===== config.mk =====
export PLATFORM = ihp-sg13g2
export DESIGN_NAME = imem_dmem_port_arbiter_flat
export DESIGN_NICKNAME = d
export VERILOG_FILES = /design/src/rtl/imem_dmem_port_arbiter_if.sv /design/src/rtl/imem_dmem_port_arbiter.sv /design/src/flat_wrapper.sv
export SDC_FILE = /design/constraint.sdc
export NUM_CORES = 1
export LEC_CHECK = 0
export BUFFER_PORTS_ARGS = -buffer_cell sg13g2_buf_4
export CAP_MARGIN = 20
export CORE_ASPECT_RATIO = 0.6
export CORE_UTILIZATION = 25
export CTS_CLUSTER_SIZE = 6
export DETAILED_ROUTE_END_ITERATION = 10
export HOLD_SLACK_MARGIN = 0.03
export PLACE_DENSITY = 0.5
export SLEW_MARGIN = 25
export SYNTH_ARGS = -nofsm -noshare
export SYNTH_HDL_FRONTEND = slang
export SYNTH_SLANG_ARGS = --single-unit

===== constraint.sdc =====
create_clock -name clk -period 1.65 [get_ports clk]
set_input_delay 0.0825 -clock clk [delete_from_list [all_inputs] [get_ports clk]]
set_output_delay 0.0825 -clock clk [all_outputs]
set_load 0.02 [all_outputs]

===== src/rtl/imem_dmem_port_arbiter_if.sv =====
// CPU instruction/data SRAM ports plus the shared physical memory port.
// The arbiter sits on the slave side; the CPU and memory side uses master.
interface imem_dmem_port_arbiter_if;
  logic [31:0] cpu_inst_addr;
  logic [31:0] cpu_inst_rdata;
  logic        cpu_data_en;
  logic [3:0]  cpu_data_wen;
  logic [31:0] cpu_data_addr;
  logic [31:0] cpu_data_wdata;
  logic [31:0] cpu_data_rdata;
  logic        req_inst;
  logic        req_data;
  logic        mem_en;
  logic [3:0]  mem_wen;
  logic [31:0] mem_addr;
  logic [31:0] mem_wdata;
  logic [31:0] mem_rdata;

  modport slave (
    input  cpu_inst_addr, cpu_data_en, cpu_data_wen, cpu_data_addr, cpu_data_wdata, mem_rdata,
    output cpu_inst_rdata, cpu_data_rdata, req_inst, req_data,
    output mem_en, mem_wen, mem_addr, mem_wdata
  );

  modport master (
    output cpu_inst_addr, cpu_data_en, cpu_data_wen, cpu_data_addr, cpu_data_wdata, mem_rdata,
    input  cpu_inst_rdata, cpu_data_rdata, req_inst, req_data,
    input  mem_en, mem_wen, mem_addr, mem_wdata
  );
endinterface


===== src/rtl/imem_dmem_port_arbiter.sv =====
// Shares one single-port, 1-cycle-latency SRAM between instruction fetch and data access.
// Data wins; a data access costs one req_data cycle followed by one req_inst refetch cycle.
module imem_dmem_port_arbiter #(
  parameter logic [31:0] ADDR_MASK = 32'h1FFF_FFFF,
  parameter int unsigned CNT_W     = 32
) (
  input  logic                     clk,
  input  logic                     resetn,
  imem_dmem_port_arbiter_if.slave  bus,
  output logic [CNT_W-1:0]         perf_fetch_cnt,
  output logic [CNT_W-1:0]         perf_data_cnt,
  output logic [CNT_W-1:0]         perf_stall_cnt
);

  typedef enum logic [1:0] {StBoot, StFetch, StDresp} state_e;

  state_e      state_q;
  logic        prev_fetch_q;
  logic [31:0] inst_hold_q;
  logic [31:0] data_hold_q;
  logic        fetch_issue;
  logic        data_issue;
  logic        stall;

  always_comb begin
    fetch_issue        = 1'b0;
    data_issue         = 1'b0;
    bus.mem_en         = 1'b0;
    bus.mem_wen        = 4'b0000;
    bus.mem_addr       = bus.cpu_inst_addr & ADDR_MASK;
    bus.mem_wdata      = bus.cpu_data_wdata;
    bus.req_inst       = 1'b1;
    bus.req_data       = 1'b0;
    bus.cpu_inst_rdata = '0;
    bus.cpu_data_rdata = '0;
    if (resetn) begin
      unique case (state_q)
        StBoot:  fetch_issue = 1'b1;
        StFetch: begin
          bus.req_inst = ~prev_fetch_q;
          data_issue   = bus.cpu_data_en;
          fetch_issue  = ~bus.cpu_data_en;
        end
        // cpu_data_en still shows the access being retired here
        StDresp: fetch_issue = 1'b1;
        default: fetch_issue = 1'b0;
      endcase
      bus.mem_en   = fetch_issue | data_issue;
      bus.req_data = data_issue;
      if (data_issue) begin
        bus.mem_wen  = bus.cpu_data_wen;
        bus.mem_addr = bus.cpu_data_addr & ADDR_MASK;
      end
      bus.cpu_inst_rdata = prev_fetch_q ? bus.mem_rdata : inst_hold_q;
      bus.cpu_data_rdata = (state_q == StDresp) ? bus.mem_rdata : data_hold_q;
    end
  end

  assign stall = bus.req_inst | bus.req_data;

  always_ff @(posedge clk) begin
    if (!resetn) begin
      state_q        <= StBoot;
      prev_fetch_q   <= 1'b0;
      inst_hold_q    <= '0;
      data_hold_q    <= '0;
      perf_fetch_cnt <= '0;
      perf_data_cnt  <= '0;
      perf_stall_cnt <= '0;
    end else begin
      prev_fetch_q <= fetch_issue;
      if (prev_fetch_q) inst_hold_q <= bus.mem_rdata;
      if (state_q == StDresp) data_hold_q <= bus.mem_rdata;
      unique case (state_q)
        StBoot:  state_q <= StFetch;
        StFetch: state_q <= data_issue ? StDresp : StFetch;
        StDresp: state_q <= StFetch;
        default: state_q <= StBoot;
      endcase
      perf_fetch_cnt <= perf_fetch_cnt + CNT_W'(fetch_issue);
      perf_data_cnt  <= perf_data_cnt + CNT_W'(data_issue);
      perf_stall_cnt <= perf_stall_cnt + CNT_W'(stall);
    end
  end

endmodule


===== src/flat_wrapper.sv =====
// flat-port wrapper written by rule: the top's interface ports become plain ports
module imem_dmem_port_arbiter_flat 
#(
  parameter logic [31:0] ADDR_MASK = 32'h1FFF_FFFF,
  parameter int unsigned CNT_W     = 32
)
  (clk, resetn, perf_fetch_cnt, perf_data_cnt, perf_stall_cnt, bus_cpu_inst_addr, bus_cpu_data_en, bus_cpu_data_wen, bus_cpu_data_addr, bus_cpu_data_wdata, bus_mem_rdata, bus_cpu_inst_rdata, bus_cpu_data_rdata, bus_req_inst, bus_req_data, bus_mem_en, bus_mem_wen, bus_mem_addr, bus_mem_wdata);
  imem_dmem_port_arbiter_if bus_i ();
  input  logic clk;
  input  logic resetn;
  output logic [CNT_W-1:0] perf_fetch_cnt;
  output logic [CNT_W-1:0] perf_data_cnt;
  output logic [CNT_W-1:0] perf_stall_cnt;
  input wire logic [$bits(bus_i.cpu_inst_addr)-1:0] bus_cpu_inst_addr;
  input wire logic [$bits(bus_i.cpu_data_en)-1:0] bus_cpu_data_en;
  input wire logic [$bits(bus_i.cpu_data_wen)-1:0] bus_cpu_data_wen;
  input wire logic [$bits(bus_i.cpu_data_addr)-1:0] bus_cpu_data_addr;
  input wire logic [$bits(bus_i.cpu_data_wdata)-1:0] bus_cpu_data_wdata;
  input wire logic [$bits(bus_i.mem_rdata)-1:0] bus_mem_rdata;
  output wire logic [$bits(bus_i.cpu_inst_rdata)-1:0] bus_cpu_inst_rdata;
  output wire logic [$bits(bus_i.cpu_data_rdata)-1:0] bus_cpu_data_rdata;
  output wire logic [$bits(bus_i.req_inst)-1:0] bus_req_inst;
  output wire logic [$bits(bus_i.req_data)-1:0] bus_req_data;
  output wire logic [$bits(bus_i.mem_en)-1:0] bus_mem_en;
  output wire logic [$bits(bus_i.mem_wen)-1:0] bus_mem_wen;
  output wire logic [$bits(bus_i.mem_addr)-1:0] bus_mem_addr;
  output wire logic [$bits(bus_i.mem_wdata)-1:0] bus_mem_wdata;
  assign bus_i.cpu_inst_addr = bus_cpu_inst_addr;
  assign bus_i.cpu_data_en = bus_cpu_data_en;
  assign bus_i.cpu_data_wen = bus_cpu_data_wen;
  assign bus_i.cpu_data_addr = bus_cpu_data_addr;
  assign bus_i.cpu_data_wdata = bus_cpu_data_wdata;
  assign bus_i.mem_rdata = bus_mem_rdata;
  assign bus_cpu_inst_rdata = bus_i.cpu_inst_rdata;
  assign bus_cpu_data_rdata = bus_i.cpu_data_rdata;
  assign bus_req_inst = bus_i.req_inst;
  assign bus_req_data = bus_i.req_data;
  assign bus_mem_en = bus_i.mem_en;
  assign bus_mem_wen = bus_i.mem_wen;
  assign bus_mem_addr = bus_i.mem_addr;
  assign bus_mem_wdata = bus_i.mem_wdata;
  imem_dmem_port_arbiter #(.ADDR_MASK(ADDR_MASK), .CNT_W(CNT_W)) u_core (.clk(clk), .resetn(resetn), .bus(bus_i), .perf_fetch_cnt(perf_fetch_cnt), .perf_data_cnt(perf_data_cnt), .perf_stall_cnt(perf_stall_cnt));
endmodule

===== ihp-sg13g2_excerpts/config.mk =====
# Some lines of ihp-sg13g2/config.mk
# The design's config.mk overrides what is set with ?=.
export DONT_USE_CELLS += \
sg13g2_lgcp_1 \
sg13g2_sighold \
sg13g2_slgcp_1 \
sg13g2_dfrbp_2
export MIN_ROUTING_LAYER    ?= Metal2
export MAX_ROUTING_LAYER    ?= Metal5

===== ihp-sg13g2_excerpts/tech.lef =====
# Some lines of ihp-sg13g2/lef/sg13g2_tech.lef
LAYER Metal2
  TYPE ROUTING ;
  DIRECTION VERTICAL ;
  PITCH 0.48 ;
  WIDTH 0.20 ;
END Metal2
LAYER Metal3
  TYPE ROUTING ;
  DIRECTION HORIZONTAL ;
  PITCH 0.42 ;
  WIDTH 0.20 ;
END Metal3
LAYER Metal4
  TYPE ROUTING ;
  DIRECTION VERTICAL ;
  PITCH 0.48 ;
  WIDTH 0.20 ;
END Metal4
LAYER Metal5
  TYPE ROUTING ;
  DIRECTION HORIZONTAL ;
  PITCH 0.42 ;
  WIDTH 0.20 ;
END Metal5
# Some lines of ihp-sg13g2/lef/sg13g2_stdcell.lef
SITE CoreSite
  CLASS CORE ;
  SIZE 0.48 BY 3.78 ;
END CoreSite

===== ihp-sg13g2_excerpts/setRC.tcl =====
# Some lines of ihp-sg13g2/setRC.tcl
# Resistance in kohm and capacitance in pF, per um of wire. Final timing uses extracted values instead.
set_layer_rc -layer Metal2 -resistance 2.53519E-03 -capacitance 1.69121E-04
set_layer_rc -layer Metal3 -resistance 1.54329E-03 -capacitance 1.82832E-04
set_layer_rc -layer Metal4 -resistance 6.31424E-04 -capacitance 1.66454E-04
set_layer_rc -layer Metal5 -resistance 6.84051E-04 -capacitance 8.57431E-05
set_wire_rc -signal -resistance 2.07259E-03 -capacitance 1.73072E-04
set_wire_rc -clock -resistance 2.48603E-03 -capacitance 1.44812E-04

===== ihp-sg13g2_excerpts/cells.lib =====
/* Excerpt of the cell library that the flow read, with its values unchanged. It holds, for a
   selection of cell families, the type with the most instances after synthesis (run 1). Some cells
   of the worst setup path after synthesis (run 1) are included. Some of that path's arcs have their
   delay table, in full. Of an arc's conditions, only those that set its delay on the path are kept.
   Further tables are examples, with their first few index points only. Other cells, attributes and
   tables are omitted. */
/* ihp-sg13g2/lib/sg13g2_stdcell_typ_1p20V_25C.lib */
library (sg13g2_stdcell_typ_1p20V_25C) {
  delay_model : table_lookup;
  capacitive_load_unit (1,pf);
  leakage_power_unit : "1pW";
  time_unit : "1ns";
  voltage_unit : "1V";
  nom_temperature : 25;
  nom_voltage : 1.2;
  operating_conditions (sg13g2_stdcell_typ_1p20V_25C) {
    process : 1;
    temperature : 25;
    voltage : 1.2;
  }
  power_lut_template (POWER_7x7ds1) {
    variable_1 : input_transition_time;
    variable_2 : total_output_net_capacitance;
  }
  lu_table_template (TIMING_DELAY_7x7ds1) {
    variable_1 : input_net_transition;
    variable_2 : total_output_net_capacitance;
  }
  power_lut_template (passive_POWER_7x1ds1) {
    variable_1 : input_transition_time;
  }
  cell (sg13g2_and2_1) {
    area : 9.072;
    pin (X) {
      direction : "output";
      function : "(A*B)";
      timing () {
        related_pin : "A";
        timing_sense : positive_unate;
        timing_type : combinational;
        cell_rise (TIMING_DELAY_7x7ds1) {
          index_1 ("0.0186, 0.0966, 0.174, 0.3294, 0.6408, 1.263, 2.5074");
          index_2 ("0.001, 0.0234, 0.039, 0.0648, 0.108, 0.18, 0.3");
          values ( \
            "0.0662975, 0.135082, 0.178785, 0.250414, 0.370133, 0.569514, 0.901405", \
            "0.0984872, 0.168245, 0.211872, 0.283658, 0.403311, 0.603293, 0.934841", \
            "0.119611, 0.190195, 0.234048, 0.305842, 0.425474, 0.624939, 0.957404", \
            "0.149466, 0.222967, 0.266575, 0.337999, 0.457728, 0.657588, 0.989787", \
            "0.189275, 0.270038, 0.31354, 0.384691, 0.503639, 0.703789, 1.03538", \
            "0.24278, 0.336912, 0.380839, 0.4522, 0.570777, 0.769751, 1.10164", \
            "0.314294, 0.430414, 0.478318, 0.550556, 0.670703, 0.870141, 1.2022" \
          );
        }
      }
    }
    pin (A) {
      direction : "input";
      capacitance : 0.00254256;
    }
    pin (B) {
      direction : "input";
      capacitance : 0.00253612;
    }
  }
  cell (sg13g2_buf_1) {
    area : 7.2576;
    cell_leakage_power : 110.317;
    pin (X) {
      direction : "output";
      function : "A";
    }
    pin (A) {
      direction : "input";
      capacitance : 0.00226339;
    }
  }
  cell (sg13g2_buf_2) {
    area : 9.072;
    pin (X) {
      direction : "output";
      function : "A";
      timing () {
        related_pin : "A";
        timing_sense : positive_unate;
        timing_type : combinational;
        cell_rise (TIMING_DELAY_7x7ds1) {
          index_1 ("0.0186, 0.0966, 0.174, 0.3294, 0.6408, 1.263, 2.5074");
          index_2 ("0.001, 0.0468, 0.078, 0.1296, 0.216, 0.36, 0.6");
          values ( \
            "0.0560683, 0.126202, 0.169967, 0.241918, 0.362315, 0.562233, 0.895548", \
            "0.0935084, 0.164723, 0.20844, 0.280341, 0.400506, 0.601202, 0.934418", \
            "0.117733, 0.190429, 0.234213, 0.306203, 0.42641, 0.626761, 0.960431", \
            "0.152792, 0.229717, 0.272788, 0.344359, 0.46425, 0.664215, 0.997503", \
            "0.200937, 0.287749, 0.330368, 0.401223, 0.520785, 0.719891, 1.05289", \
            "0.26609, 0.368462, 0.411913, 0.48229, 0.601108, 0.800279, 1.13212", \
            "0.354724, 0.48041, 0.528316, 0.600564, 0.719995, 0.917843, 1.24889" \
          );
        }
      }
    }
    pin (A) {
      direction : "input";
      capacitance : 0.00261926;
    }
  }
  cell (sg13g2_dfrbpq_1) {
    area : 48.9888;
    cell_leakage_power : 510.516;
    pin (Q) {
      direction : "output";
      function : "IQ";
    }
    pin (CLK) {
      direction : "input";
      capacitance : 0.00276968;
      internal_power () {
        rise_power (passive_POWER_7x1ds1) {
          index_1 ("0.0186, 0.0966");
          values ( \
            "0.0110468, 0.0106605" \
          );
        }
      }
    }
    pin (D) {
      direction : "input";
      capacitance : 0.00141962;
    }
    pin (RESET_B) {
      direction : "input";
      capacitance : 0.00508666;
    }
    ff (IQ,IQN) {
      clear : "RESET_B'";
      clocked_on : "CLK";
      next_state : "D";
    }
  }
  cell (sg13g2_mux2_1) {
    area : 18.144;
    pin (X) {
      direction : "output";
      function : "(!S*A0)+(S*A1)";
      timing () {
        related_pin : "S";
        timing_sense : negative_unate;
        timing_type : combinational;
        when : "(A0 * !A1)";
        cell_fall (TIMING_DELAY_7x7ds1) {
          index_1 ("0.0186, 0.0966, 0.174, 0.3294, 0.6408, 1.263, 2.5074");
          index_2 ("0.001, 0.0234, 0.039, 0.0648, 0.108, 0.18, 0.3");
          values ( \
            "0.138607, 0.204684, 0.240811, 0.299048, 0.395457, 0.555442, 0.821987", \
            "0.171992, 0.237997, 0.274246, 0.332492, 0.428918, 0.58914, 0.855724", \
            "0.193266, 0.259153, 0.295551, 0.353757, 0.450214, 0.610351, 0.876965", \
            "0.223782, 0.289763, 0.326061, 0.384371, 0.480781, 0.640974, 0.90745", \
            "0.268417, 0.334422, 0.370815, 0.429111, 0.525507, 0.685743, 0.952196", \
            "0.330238, 0.396961, 0.433315, 0.491585, 0.588106, 0.748273, 1.01484", \
            "0.412935, 0.481315, 0.517845, 0.576458, 0.672935, 0.833431, 1.0999" \
          );
        }
      }
    }
    pin (A0) {
      direction : "input";
      capacitance : 0.00278055;
    }
    pin (A1) {
      direction : "input";
      capacitance : 0.00288461;
    }
    pin (S) {
      direction : "input";
      capacitance : 0.00505031;
    }
  }
  cell (sg13g2_nand2_1) {
    area : 7.2576;
    cell_leakage_power : 81.2456;
    pin (Y) {
      direction : "output";
      function : "!(A*B)";
      internal_power () {
        related_pin : "B";
        rise_power (POWER_7x7ds1) {
          index_1 ("0.0186, 0.0966, 0.174");
          index_2 ("0.001, 0.0234");
          values ( \
            "0.00191815, 0.00206323", \
            "0.00176814, 0.00192937", \
            "0.00188254, 0.00186873" \
          );
        }
      }
    }
    pin (A) {
      direction : "input";
      capacitance : 0.00288593;
    }
    pin (B) {
      direction : "input";
      capacitance : 0.00297812;
    }
  }
  cell (sg13g2_nor2_1) {
    area : 7.2576;
    cell_leakage_power : 82.9235;
    pin (Y) {
      direction : "output";
      function : "!(A+B)";
    }
    pin (A) {
      direction : "input";
      capacitance : 0.00304068;
    }
    pin (B) {
      direction : "input";
      capacitance : 0.00291906;
    }
  }
}

* Cells and area after synthesis (run 1), for the excerpt's cell types
Cells by type:
- dfrbpq_1 | number 163, total area 7985.2 sq um
- nand2_1 | number 90, total area 653.2 sq um
- nor2_1 | number 81, total area 587.9 sq um
- buf_1 | number 78, total area 566.1 sq um
- mux2_1 | number 67, total area 1215.6 sq um
- and2_1 | number 55, total area 499.0 sq um
- buf_2 | number 14, total area 127.0 sq um
- other types (24) | number 320, total area 3523.6 sq um
- all cells | number 868, total area 15157.5 sq um

* Cell delays on the worst setup path before layout (run 1)
Ideal clock, no wire load.
Launch: path kind register to register, clock arrival at the launching flip-flop 0.0000 ns
Arc by arc:
- dfrbpq_1 | arc CLK -> Q, edge in and out rise -> rise, input transition 0.0000 ns, fanout 4, load capacitance 0.0315 pF, arc delay 0.2349 ns, arrival at the output 0.2349 ns
- and2_1 | arc A -> X, edge in and out rise -> rise, input transition 0.1354 ns, fanout 1, load capacitance 0.0027 pF, arc delay 0.1143 ns, arrival at the output 0.3492 ns
- buf_2 | arc A -> X, edge in and out rise -> rise, input transition 0.0292 ns, fanout 6, load capacitance 0.0181 pF, arc delay 0.0875 ns, arrival at the output 0.4366 ns
- and4_1 | arc D -> X, edge in and out rise -> rise, input transition 0.0486 ns, fanout 1, load capacitance 0.0027 pF, arc delay 0.1566 ns, arrival at the output 0.5932 ns
- buf_2 | arc A -> X, edge in and out rise -> rise, input transition 0.0392 ns, fanout 5, load capacitance 0.0151 pF, arc delay 0.0877 ns, arrival at the output 0.6809 ns
- nand4_1 | arc B -> Y, edge in and out rise -> fall, input transition 0.0432 ns, fanout 4, load capacitance 0.0134 pF, arc delay 0.1794 ns, arrival at the output 0.8603 ns
- nor4_1 | arc D -> Y, edge in and out fall -> rise, input transition 0.1822 ns, fanout 1, load capacitance 0.0051 pF, arc delay 0.1674 ns, arrival at the output 1.0277 ns
- mux2_1 | arc S -> X, edge in and out rise -> fall, input transition 0.1661 ns, fanout 1, load capacitance 0.0014 pF, arc delay 0.1924 ns, arrival at the output 1.2200 ns
End of the path: arrival time 1.2200 ns, data required time 1.5282 ns, setup slack 0.3081 ns

==> results.ini, run 1 <==
[setup_path]
critical_path.max_fanout = 8
ff2ff_path_depth = 6
critPathKind = reg2out
rr_startpoint = u_core.perf_data_cnt[16]
r2r-end = u_core.perf_data_cnt[30]
crit_required_ns = 1.57
start_kind = flop
critical_path_arrival_ns = 1.41
cp-end-kind = primary output
r2r_slack_ns = 0.18

[clocking]
post-cts-setup-buffer-count = 0
cts.clk_slew.worst_paths_ns = 0.02
cts.sinks = 163
clkLatencyLatePin_ns = 0.30
cts_made_buffers = 49
cts_buffer_depth = 3
cts_tree = built
cts_root_buffer = buf_16
cts_max_level = 5

[cells_and_area]
nets = 1535
drive_above_1_share_pct = 25.6
synthToLayoutAreaGrowth_pct = 53.7
n_antenna_cell = 0
final_area_um2 = 23300
layoutNonFillerInstCount = 1401

[route]
num_vias = 7137
wl_metal3_mm = 19.1
top_layer = Metal4
wl_metal2_mm = 19.5
post-route-drc-count = 0
ant_nets = 0
avgRoutedWirePerCell_um = 27.6
drtIter0Drc = 287
routed_wl_mm = 38.7
vias_per_cell = 5.09
wl_metal4_um = 95
dr.pass1.iters = 4

[timing]
worst_slew_pin_slew_ns = 0.400
clock.fmax_mhz = 669
hold_violations = 0
period_minus_slack_ns = 1.50
period_share_pct = 90.6
worst_clock_skew_ns = 0.0220
whs_ns = 0.114
fin_ws_ns = 0.154
setup_viol = 0
drv_fanout = 1
slew_viol_final = 0
slew_headroom_pct = 84.1

[floorplan]
die_w_um = 353
core_area_um2 = 60000
rows = 50
ios = 366
initial_utilization_pct = 25.3
dieArea_um2 = 79700
n_tap_cell = 0
die_y_um = 226

[placed_design]
routabilityCongestion = 0.579
hpwlAfterDp_mm = 30.9
dp.cells = 1315
port_buffers = 292
place_area_um2 = 20500
place_ws_ns = 0.160

[worst_hold_path]
hold_path.class = in2reg
min_from = resetn
hold_end = u_core.perf_data_cnt[3]
min_path_cells = 3

[grt]
grt_pass1_wl_mm = 58.5
antenna_found_initial = 0
overflow = 0
first_global_vias = 7792
grtUsageTotal_pct = 6.39
grt_max_degree = 17

[power]
vdd_drop_max_mv = 6.13
powerDensity_nw_per_um2 = 521
power.static_leakage_nw = 2470
finalPower_mw = 12.1

[synthesis]
netlist_instances = 868
ys_ff_latch = 163
yosys_warnings = 1
ys.flop_type = dfrbpq_1
synth_area_per_cell_um2 = 17.5
synth.yosys.seq_area_share_pct = 52.7
synth.cell_area_um2 = 15200
ys_types = 31

[outcome]
violations = fanout limit
outcome = complete, but fails checks

[job]
maxCapViolations = 0

==> sequential cells by signal, summed over array words and instances (netlist names) <==
register / flops
u_core.data_hold_q: 32
u_core.inst_hold_q: 32
u_core.perf_data_cnt: 32
u_core.perf_fetch_cnt: 32
u_core.perf_stall_cnt: 32
u_core.state_q: 2
u_core.prev_fetch_q: 1
==> worst max-delay path, stage by stage, from the launching register on <==
cell,delay (ns)
dfrbpq_1,0.18
buf_1,0.20
buf_2,0.18
buf_1,0.18
nand2_1,0.10
a21oi_1,0.13
buf_4,0.15
==> report_power, final <==
group / switching, mW / total [mW] / internal, mW
Clock: 1.62 / 5.92 / 4.30
Sequential: 0.0233 / 5.48 / 5.46
Combinational: 0.358 / 0.739 / 0.381
Total: 2.00 / 12.1 / 10.1
==> layout by cell type (no fill, tap or decap), types with 5 or more instances in the layout <==
cell type      count
nand4_1           47
inv_1             19
o21ai_1           27
and4_1            12
xor2_1            35
dfrbpq_1         163
buf_4            295
buf_2              9
buf_16            49
a21oi_1           53
dlygate4sd3_1     34
and3_1             5
buf_1             74
or3_1             17
mux2_1            67
nand2b_1           5
nor3_1            16
nor4_1             8
nor2_1            81
tiehi            163
nand2_1           90
nand3_1           32
and2_1            55
xnor2_1           28
==> final cells by class <==
cell class                      instances  area (um^2)
Multi-Input combinational cell        591         6320
Timing Repair Buffer                  412         5460
Sequential cell                       163         7990
Tie cell                              166         1200
Clock inverter                          3         16.3
Inverter                               17         94.3
Clock buffer                           49         2220
Fill cell                            3766        36700
==> metal layers <==
metal | GRT usage (%) | vias to the layer above
Metal5 | 0 | -
Metal4 | 0.00539 | 0
Metal3 | 11.6 | 32
Metal2 | 14.1 | 3142
Metal1 | - | 3963
==> Yosys cell counts (2+ instances only) <==
library cell,number,area [um^2]
dfrbpq_1,163,7990
nand2_1,90,653
nor2_1,81,588
buf_1,78,566
mux2_1,67,1220
and2_1,55,499
a21oi_1,53,481
nand4_1,47,512
xor2_1,35,508
nand3_1,32,290
xnor2_1,28,406
o21ai_1,27,245
or3_1,17,216
inv_1,16,87.1
nor3_1,16,145
buf_2,14,127
and4_1,12,174
nor4_1,8,87.1
nand2b_1,6,54.4
and3_1,5,63.5
nand3b_1,3,38.1
or4_1,3,43.5
buf_4,2,29.0
nor3_2,2,32.7
nor4_2,2,43.5
==> how the worst max path moves through the flow <==
stage / depth (start not counted) / end / from
after global placement: 5 / u_core.perf_stall_cnt[22] / u_core.perf_stall_cnt[1]
after floorplan: 7 / u_core.perf_stall_cnt[22] / u_core.perf_stall_cnt[1]
final: 6 / bus_cpu_inst_rdata[9] / u_core.prev_fetch_q
after detailed placement: 6 / u_core.perf_data_cnt[30] / u_core.perf_data_cnt[16]
after CTS: 5 / bus_cpu_data_rdata[1] / u_core.state_q[0]
after global routing: 7 / bus_mem_addr[13] / u_core.state_q[0]
==> stage by stage <==
stage	util [%]	TNS [ns]
finish	38.9	0
global placement	34.2	0
global route	38.9	-0.00193
CTS	38.8	0
floorplan	-	0
detailed placement	34.2	0
==> kinds of logic after synthesis <==
| kind of cell | after synthesis | share of synthesized area, % |
|---|---|---|
| compound gates | 81 | 4.87 |
| mux | 67 | 8.02 |
| simple gates | 380 | 22.8 |
| flops | 163 | 52.7 |
| buf+inv | 112 | 5.54 |
| other cells | 2 | 0.0958 |
| xor+xnor | 63 | 6.03 |
==> what timing repair did <==
item                       CTS  global route
hold buffers                34             0
cloned                       0             0
setup endpoints to repair    8            57
gates resized for setup      1             5
hold endpoints to repair    44             0
(Power assumes the default switching activity.)
==> inputs of run 2 (changes only) <==
BUFFER_PORTS_ARGS = not set   (was -buffer_cell sg13g2_buf_4)
DONT_BUFFER_PORTS = 1   (was not set)
PLACE_DENSITY = 0.43   (was 0.5)
==> results.ini, run 2 (same netlist as run 1, synthesis figures left out) <==
[outcome]
outcome = complete, but fails checks
violations = fanout limit

[floorplan]
ios = 366  ; unchanged
initial_utilization_pct = 25.3  ; unchanged
n_tap_cell = 0  ; unchanged
rows = 50  ; unchanged
dieArea_um2 = 79700  ; unchanged
die_y_um = 226  ; unchanged
core_area_um2 = 60000  ; unchanged
die_w_um = 353  ; unchanged

[setup_path]
crit_required_ns = 1.57  ; about the same
critical_path.max_fanout = 8  ; unchanged
critPathKind = reg2out
start_kind = flop
critical_path_arrival_ns = 1.42  ; about the same
cp-end-kind = primary output

[route]
drtIter0Drc = 170  ; -41%
wl_metal4_um = 92  ; -3.2%
dr.pass1.iters = 4  ; unchanged
wl_metal3_mm = 19.2  ; +0.63%
num_vias = 6395  ; -10%
post-route-drc-count = 0  ; unchanged
ant_nets = 0  ; unchanged
vias_per_cell = 5.44  ; +6.8%
routed_wl_mm = 37.9  ; -2.0%
avgRoutedWirePerCell_um = 32.3  ; +17%
wl_metal2_mm = 18.6  ; -4.5%

[timing]
setup-tns-final_ns = 0  ; unchanged
setup_viol = 0  ; unchanged
whs_ns = 0.0715  ; -0.0420 ns
clock.fmax_mhz = 665  ; -0.48%
drv_fanout = 1  ; unchanged
worst_slew_pin_slew_ns = 0.374  ; -0.0255 ns
fin_ws_ns = 0.147  ; -0.00721 ns
worst_clock_skew_ns = 0.00632  ; -0.0157 ns
slew_headroom_pct = 85.1  ; +1.0 points
period_minus_slack_ns = 1.50  ; +0.00721 ns
grt_setup_unrepaired = no
period_share_pct = 91.1  ; +0.44 points
hold_violations = 0  ; unchanged
slew_viol_final = 0  ; unchanged

[cells_and_area]
final_cell_mix = dfrbpq_1, tiehi, buf_1, nand2_1, nor2_1
final_area_um2 = 19700  ; -15%
n_fill_cell = 3916  ; +4.0%
drive_above_1_share_pct = 8.09  ; -18 points
utilization_pct = 32.9  ; -5.9 points
nets = 1309  ; -15%
synthToLayoutAreaGrowth_pct = 30.2
n_antenna_cell = 0  ; unchanged

[clocking]
cts.clk_slew.worst_paths_ns = 0.02  ; about the same
cts_root_buffer = buf_16
cts_buffer_depth = 3  ; unchanged
cts.sinks = 163  ; unchanged
cts_made_buffers = 49  ; unchanged
clkLatencyLatePin_ns = 0.30  ; about the same
cts_tree = built
cts_max_level = 5  ; unchanged

[placed_design]
place_ws_ns = 0.116  ; -0.0445 ns
routabilityCongestion = 0.642  ; +11%
port_buffers = 0  ; -100%
place_area_um2 = 16800  ; -18%
hpwlAfterDp_mm = 28.2  ; -8.7%

[grt]
grt_pass1_wl_mm = 54.8  ; -6.4%
overflow = 0  ; unchanged
antenna_found_initial = 0  ; unchanged
grtUsageTotal_pct = 6.17  ; -0.22 points
grt_max_degree = 25  ; +8
first_global_vias = 6957  ; -11%

[power]
p_sw_share_pct = 16.6  ; +0.098 points
power.static_leakage_nw = 2620  ; +6.3%
internal_power_mw = 9.95  ; -1.9%
power.clock.fraction_pct = 49.8  ; +1.0 points
power.share.sequential_pct = 45.9  ; +0.8 points
p_sw_mw = 1.98  ; -1.2%
comb_power_share_pct = 4.3  ; -1.8 points
powerDensity_nw_per_um2 = 604  ; +16%
vdd_drop_max_mv = 13.6  ; +120%

[worst_hold_path]
hold_path.class = in2reg

[job]
maxCapViolations = 0  ; unchanged

run 2: changes by cell type in the layout (fill, tap and decap cells not counted), sizes merged:
cell         previous run  this run
buf                   427       197
dlygate4sd3            34        38
run 2: layout make-up:
| cell class | instances | area [um^2] | share of cell area, % |
|---|---|---|---|
| Clock inverter | 3 | 16.3 | 0.0827 |
| Timing Repair Buffer | 186 | 1880 | 9.51 |
| Clock buffer | 49 | 2220 | 11.3 |
| Sequential cell | 163 | 7990 | 40.5 |
| Multi-Input combinational cell | 591 | 6340 | 32.1 |
| Inverter | 17 | 94.3 | 0.478 |
| Tie cell | 166 | 1200 | 6.10 |
run 2: worst paths after layout:
path                                          startpoint                        end  slack, ns  cells after the start
worst max-delay path                   u_core.state_q[0]            bus_mem_addr[2]       0.15                      8
worst min-delay path                   bus_mem_rdata[17]     u_core.data_hold_q[17]       0.07                      2
worst max register to register  u_core.perf_stall_cnt[2]  u_core.perf_stall_cnt[22]       0.19                      5
worst min register to register    u_core.inst_hold_q[18]     u_core.inst_hold_q[18]       0.30                      2
run 2: timing repair:
action / in CTS / in global routing
hold endpoints to repair: 62 / 0
setup buffers: 1 / 2
hold buffers: 38 / 0
endpoints found under the setup margin: 28 / 22
gates resized for setup: 2 / 15
run 2: per-stage QoR:
step | total power [mW] | cells
3_3_place_gp | 5.94 | 1076
4_1_cts | 12.0 | 1167
5_1_grt | 12.3 | 1175
3_5_place_dp | 5.94 | 1076
2_1_floorplan | 5.87 | 1032
6_report | 11.9 | 1175
run 2: worst max-delay path, stage by stage (launching register included):
cell	delay (ns)
dfrbpq_1	0.20
nand3b_1	0.13
buf_4	0.12
nor2_2	0.06
buf_8	0.10
buf_8	0.09
buf_8	0.08
buf_4	0.12
mux2_2	0.22
run 2: power by group through the flow:
stage | sequential, mW | clock (mW) | combinational [mW]
finish | 5.48 | 5.94 | 0.513
global route | 5.48 | 6.23 | 0.574
CTS | 5.48 | 6.04 | 0.512
detailed placement | 5.52 | 0 | 0.424
global placement | 5.51 | 0 | 0.425
floorplan | 5.52 | 0 | 0.348
run 2: layer usage:
metal   track usage, %  share of wire [%]  vias to the layer above
Metal1               -                  -                     3528
Metal2            13.3                 49                     2836
Metal3            11.5                 51                       29
Metal4         0.00539               0.24                        2
Metal5               0              0.018                        -
==> inputs of run 3 (changes only) <==
clock period = 1.5 ns   (was 1.65 ns; I/O delays follow)
==> results.ini, run 3 (same netlist as run 1, synthesis figures left out) <==
[route]
drtIter0Drc = 193  ; +14%
wl_metal3_mm = 19.0  ; -1.1%
routed_wl_mm = 37.7  ; -0.52%
dr.pass1.iters = 4  ; unchanged
post-route-drc-count = 0  ; unchanged
ant_nets = 0  ; unchanged
wl_metal4_um = 118  ; +28%
avgRoutedWirePerCell_um = 30.4  ; -5.8%
vias_per_cell = 5.35  ; -1.6%
num_vias = 6643  ; +3.9%
wl_metal2_mm = 18.6  ; about the same

[power]
p_sw_mw = 2.16  ; +9.2%
powerDensity_nw_per_um2 = 641  ; +6.1%
power.static_leakage_nw = 2590  ; -1.1%
p_sw_share_pct = 16.4  ; -0.14 points
power.share.sequential_pct = 45.8  ; about the same
vdd_drop_max_mv = 18.8  ; +38%
power.clock.fraction_pct = 49.6  ; -0.2 points
internal_power_mw = 11.0  ; +10%
finalPower_mw = 13.1  ; +10%
comb_power_share_pct = 4.5  ; +0.2 points

[placed_design]
place_area_um2 = 17200  ; +2.8%
hpwlAfterDp_mm = 28.9  ; +2.5%
routabilityCongestion = 0.635  ; -1.1%
port_buffers = 0  ; unchanged

[floorplan]
die_w_um = 353  ; unchanged
core_area_um2 = 60000  ; unchanged
die_y_um = 226  ; unchanged
n_tap_cell = 0  ; unchanged
rows = 50  ; unchanged
initial_utilization_pct = 25.3  ; unchanged
ios = 366  ; unchanged
dieArea_um2 = 79700  ; unchanged

[grt]
grtUsageTotal_pct = 6.17  ; about the same
antenna_found_initial = 0  ; unchanged
grt_pass1_wl_mm = 55.7  ; +1.8%
overflow = 0  ; unchanged
first_global_vias = 7318  ; +5.2%
grt_max_degree = 38  ; +52%

[cells_and_area]
drive_above_1_share_pct = 10.6  ; +2.5 points
nets = 1375  ; +5.0%
n_antenna_cell = 0  ; unchanged
final_cell_mix = tiehi, dfrbpq_1, buf_1, nand2_1, nor2_1
final_area_um2 = 20500  ; +3.8%
synthToLayoutAreaGrowth_pct = 35.2
mostFrequentLayoutCell = tiehi

[setup_path]
critical_path.max_fanout = 8  ; unchanged
cp-end-kind = flop
critical_path_arrival_ns = 1.63  ; +0.21 ns
rr_startpoint = u_core.state_q[0]
r2r-end = u_core.data_hold_q[3]
ff2ff_path_depth = 6  ; +1
crit_required_ns = 1.68  ; +0.11 ns
r2r_slack_ns = 0.05  ; -0.14 ns
start_kind = flop
critPathKind = reg2reg

[outcome]
violations = hold timing, fanout limit
outcome = complete, but fails checks

[clocking]
cts.sinks = 163  ; unchanged
cts_made_buffers = 49  ; unchanged
cts.clk_slew.worst_paths_ns = 0.02  ; about the same
cts_root_buffer = buf_16
cts_max_level = 5  ; unchanged
cts_buffer_depth = 3  ; unchanged
cts_tree = built
clkLatencyLatePin_ns = 0.29  ; about the same

[timing]
clock.fmax_mhz = 689
slew_viol_final = 0  ; unchanged
slew_headroom_pct = 87.9  ; +2.9 points
worst_clock_skew_ns = 0.00572  ; -0.000598 ns
worst_slew_pin_slew_ns = 0.302  ; -0.0721 ns
period_minus_slack_ns = 1.45
hold_violations = 17  ; +17
drv_fanout = 1  ; unchanged
setup_viol = 0  ; unchanged
grt_setup_unrepaired = yes
whs_ns = -0.0218  ; -0.0933 ns
period_share_pct = 96.8

[worst_hold_path]
hold_end = u_core.data_hold_q[23]
min_from = resetn
hold_path.class = in2reg
min_path_cells = 1  ; -1

[job]
maxCapViolations = 0  ; unchanged

run 3: cell types whose count changed in the layout (fill, tap and decap cells not counted), sizes merged:
| cell | delta |
|---|---|
| buf | +61 |
| dlygate4sd3 | +5 |
run 3: per-layer routing:
metal | vias to the layer above | share of wire, % | global-route usage [%]
Metal4 | 0 | 0.31 | 0.00539
Metal3 | 20 | 50 | 11.7
Metal2 | 2980 | 49 | 13.1
Metal5 | - | 0 | 0
Metal1 | 3643 | - | -
run 3: power groups by stage:
stage | registers (mW) | logic, mW | clock network (mW)
6_report | 6.02 | 0.595 | 6.52
5_1_grt | 6.03 | 0.661 | 6.83
4_1_cts | 6.02 | 0.590 | 6.64
3_5_place_dp | 6.06 | 0.494 | 0
3_3_place_gp | 6.06 | 0.493 | 0
2_1_floorplan | 6.07 | 0.383 | 0
run 3: per-stage QoR:
stage,hold slack [ns],cells,setup slack [ns],util (%),TNS (ns)
after floorplan,0.228,1032,0.158,-,0
after global placement,0.150,1133,0.114,28.7,0
after detailed placement,0.150,1134,0.110,28.8,0
after CTS,0.0312,1231,0.00191,33.9,0
after global routing,0.0424,1241,-0.0610,34.2,-0.921
final,-0.0218,1241,0.0485,34.2,0
run 3: cell type report:
type	count	area, um^2
multi-input combinational	591	6380
fill	3850	39500
tie	166	1200
sequential	163	7990
timing repair buffer	252	2580
clock buffer	49	2220
inverter	17	94.3
clock inverter	3	16.3
run 3: timing repair:
| item | CTS | global route |
|---|---|---|
| endpoints found under the setup margin | 46 | 68 |
| resized for setup | 21 | 29 |
| pin swaps | 1 | 5 |
| setup buffers | 2 | 7 |
| hold endpoints to repair | 68 | 0 |
| hold buffers | 43 | 0 |
run 3: worst max-delay path by stage:
| stage | start | to | slack [ns] | cells past startpoint |
|---|---|---|---|---|
| final | u_core.state_q[0] | u_core.data_hold_q[3] | 0.05 | 6 |
| after global routing | u_core.state_q[1] | bus_mem_addr[9] | -0.06 | 8 |
| after CTS | u_core.prev_fetch_q | bus_cpu_inst_rdata[15] | 0.002 | 7 |
| after detailed placement | u_core.state_q[0] | u_core.perf_data_cnt[27] | 0.11 | 8 |
| after global placement | u_core.perf_stall_cnt[2] | u_core.perf_stall_cnt[22] | 0.11 | 5 |
| after floorplan | u_core.perf_stall_cnt[1] | u_core.perf_stall_cnt[22] | 0.16 | 7 |
run 3: worst max-delay path: stages, from the launching register on:
cell           delay (ns)
dfrbpq_2             0.19
nand2b_1             0.20
buf_8                0.15
buf_2                0.15
mux2_1               0.16
and2_1               0.11
dlygate4sd3_1        0.38
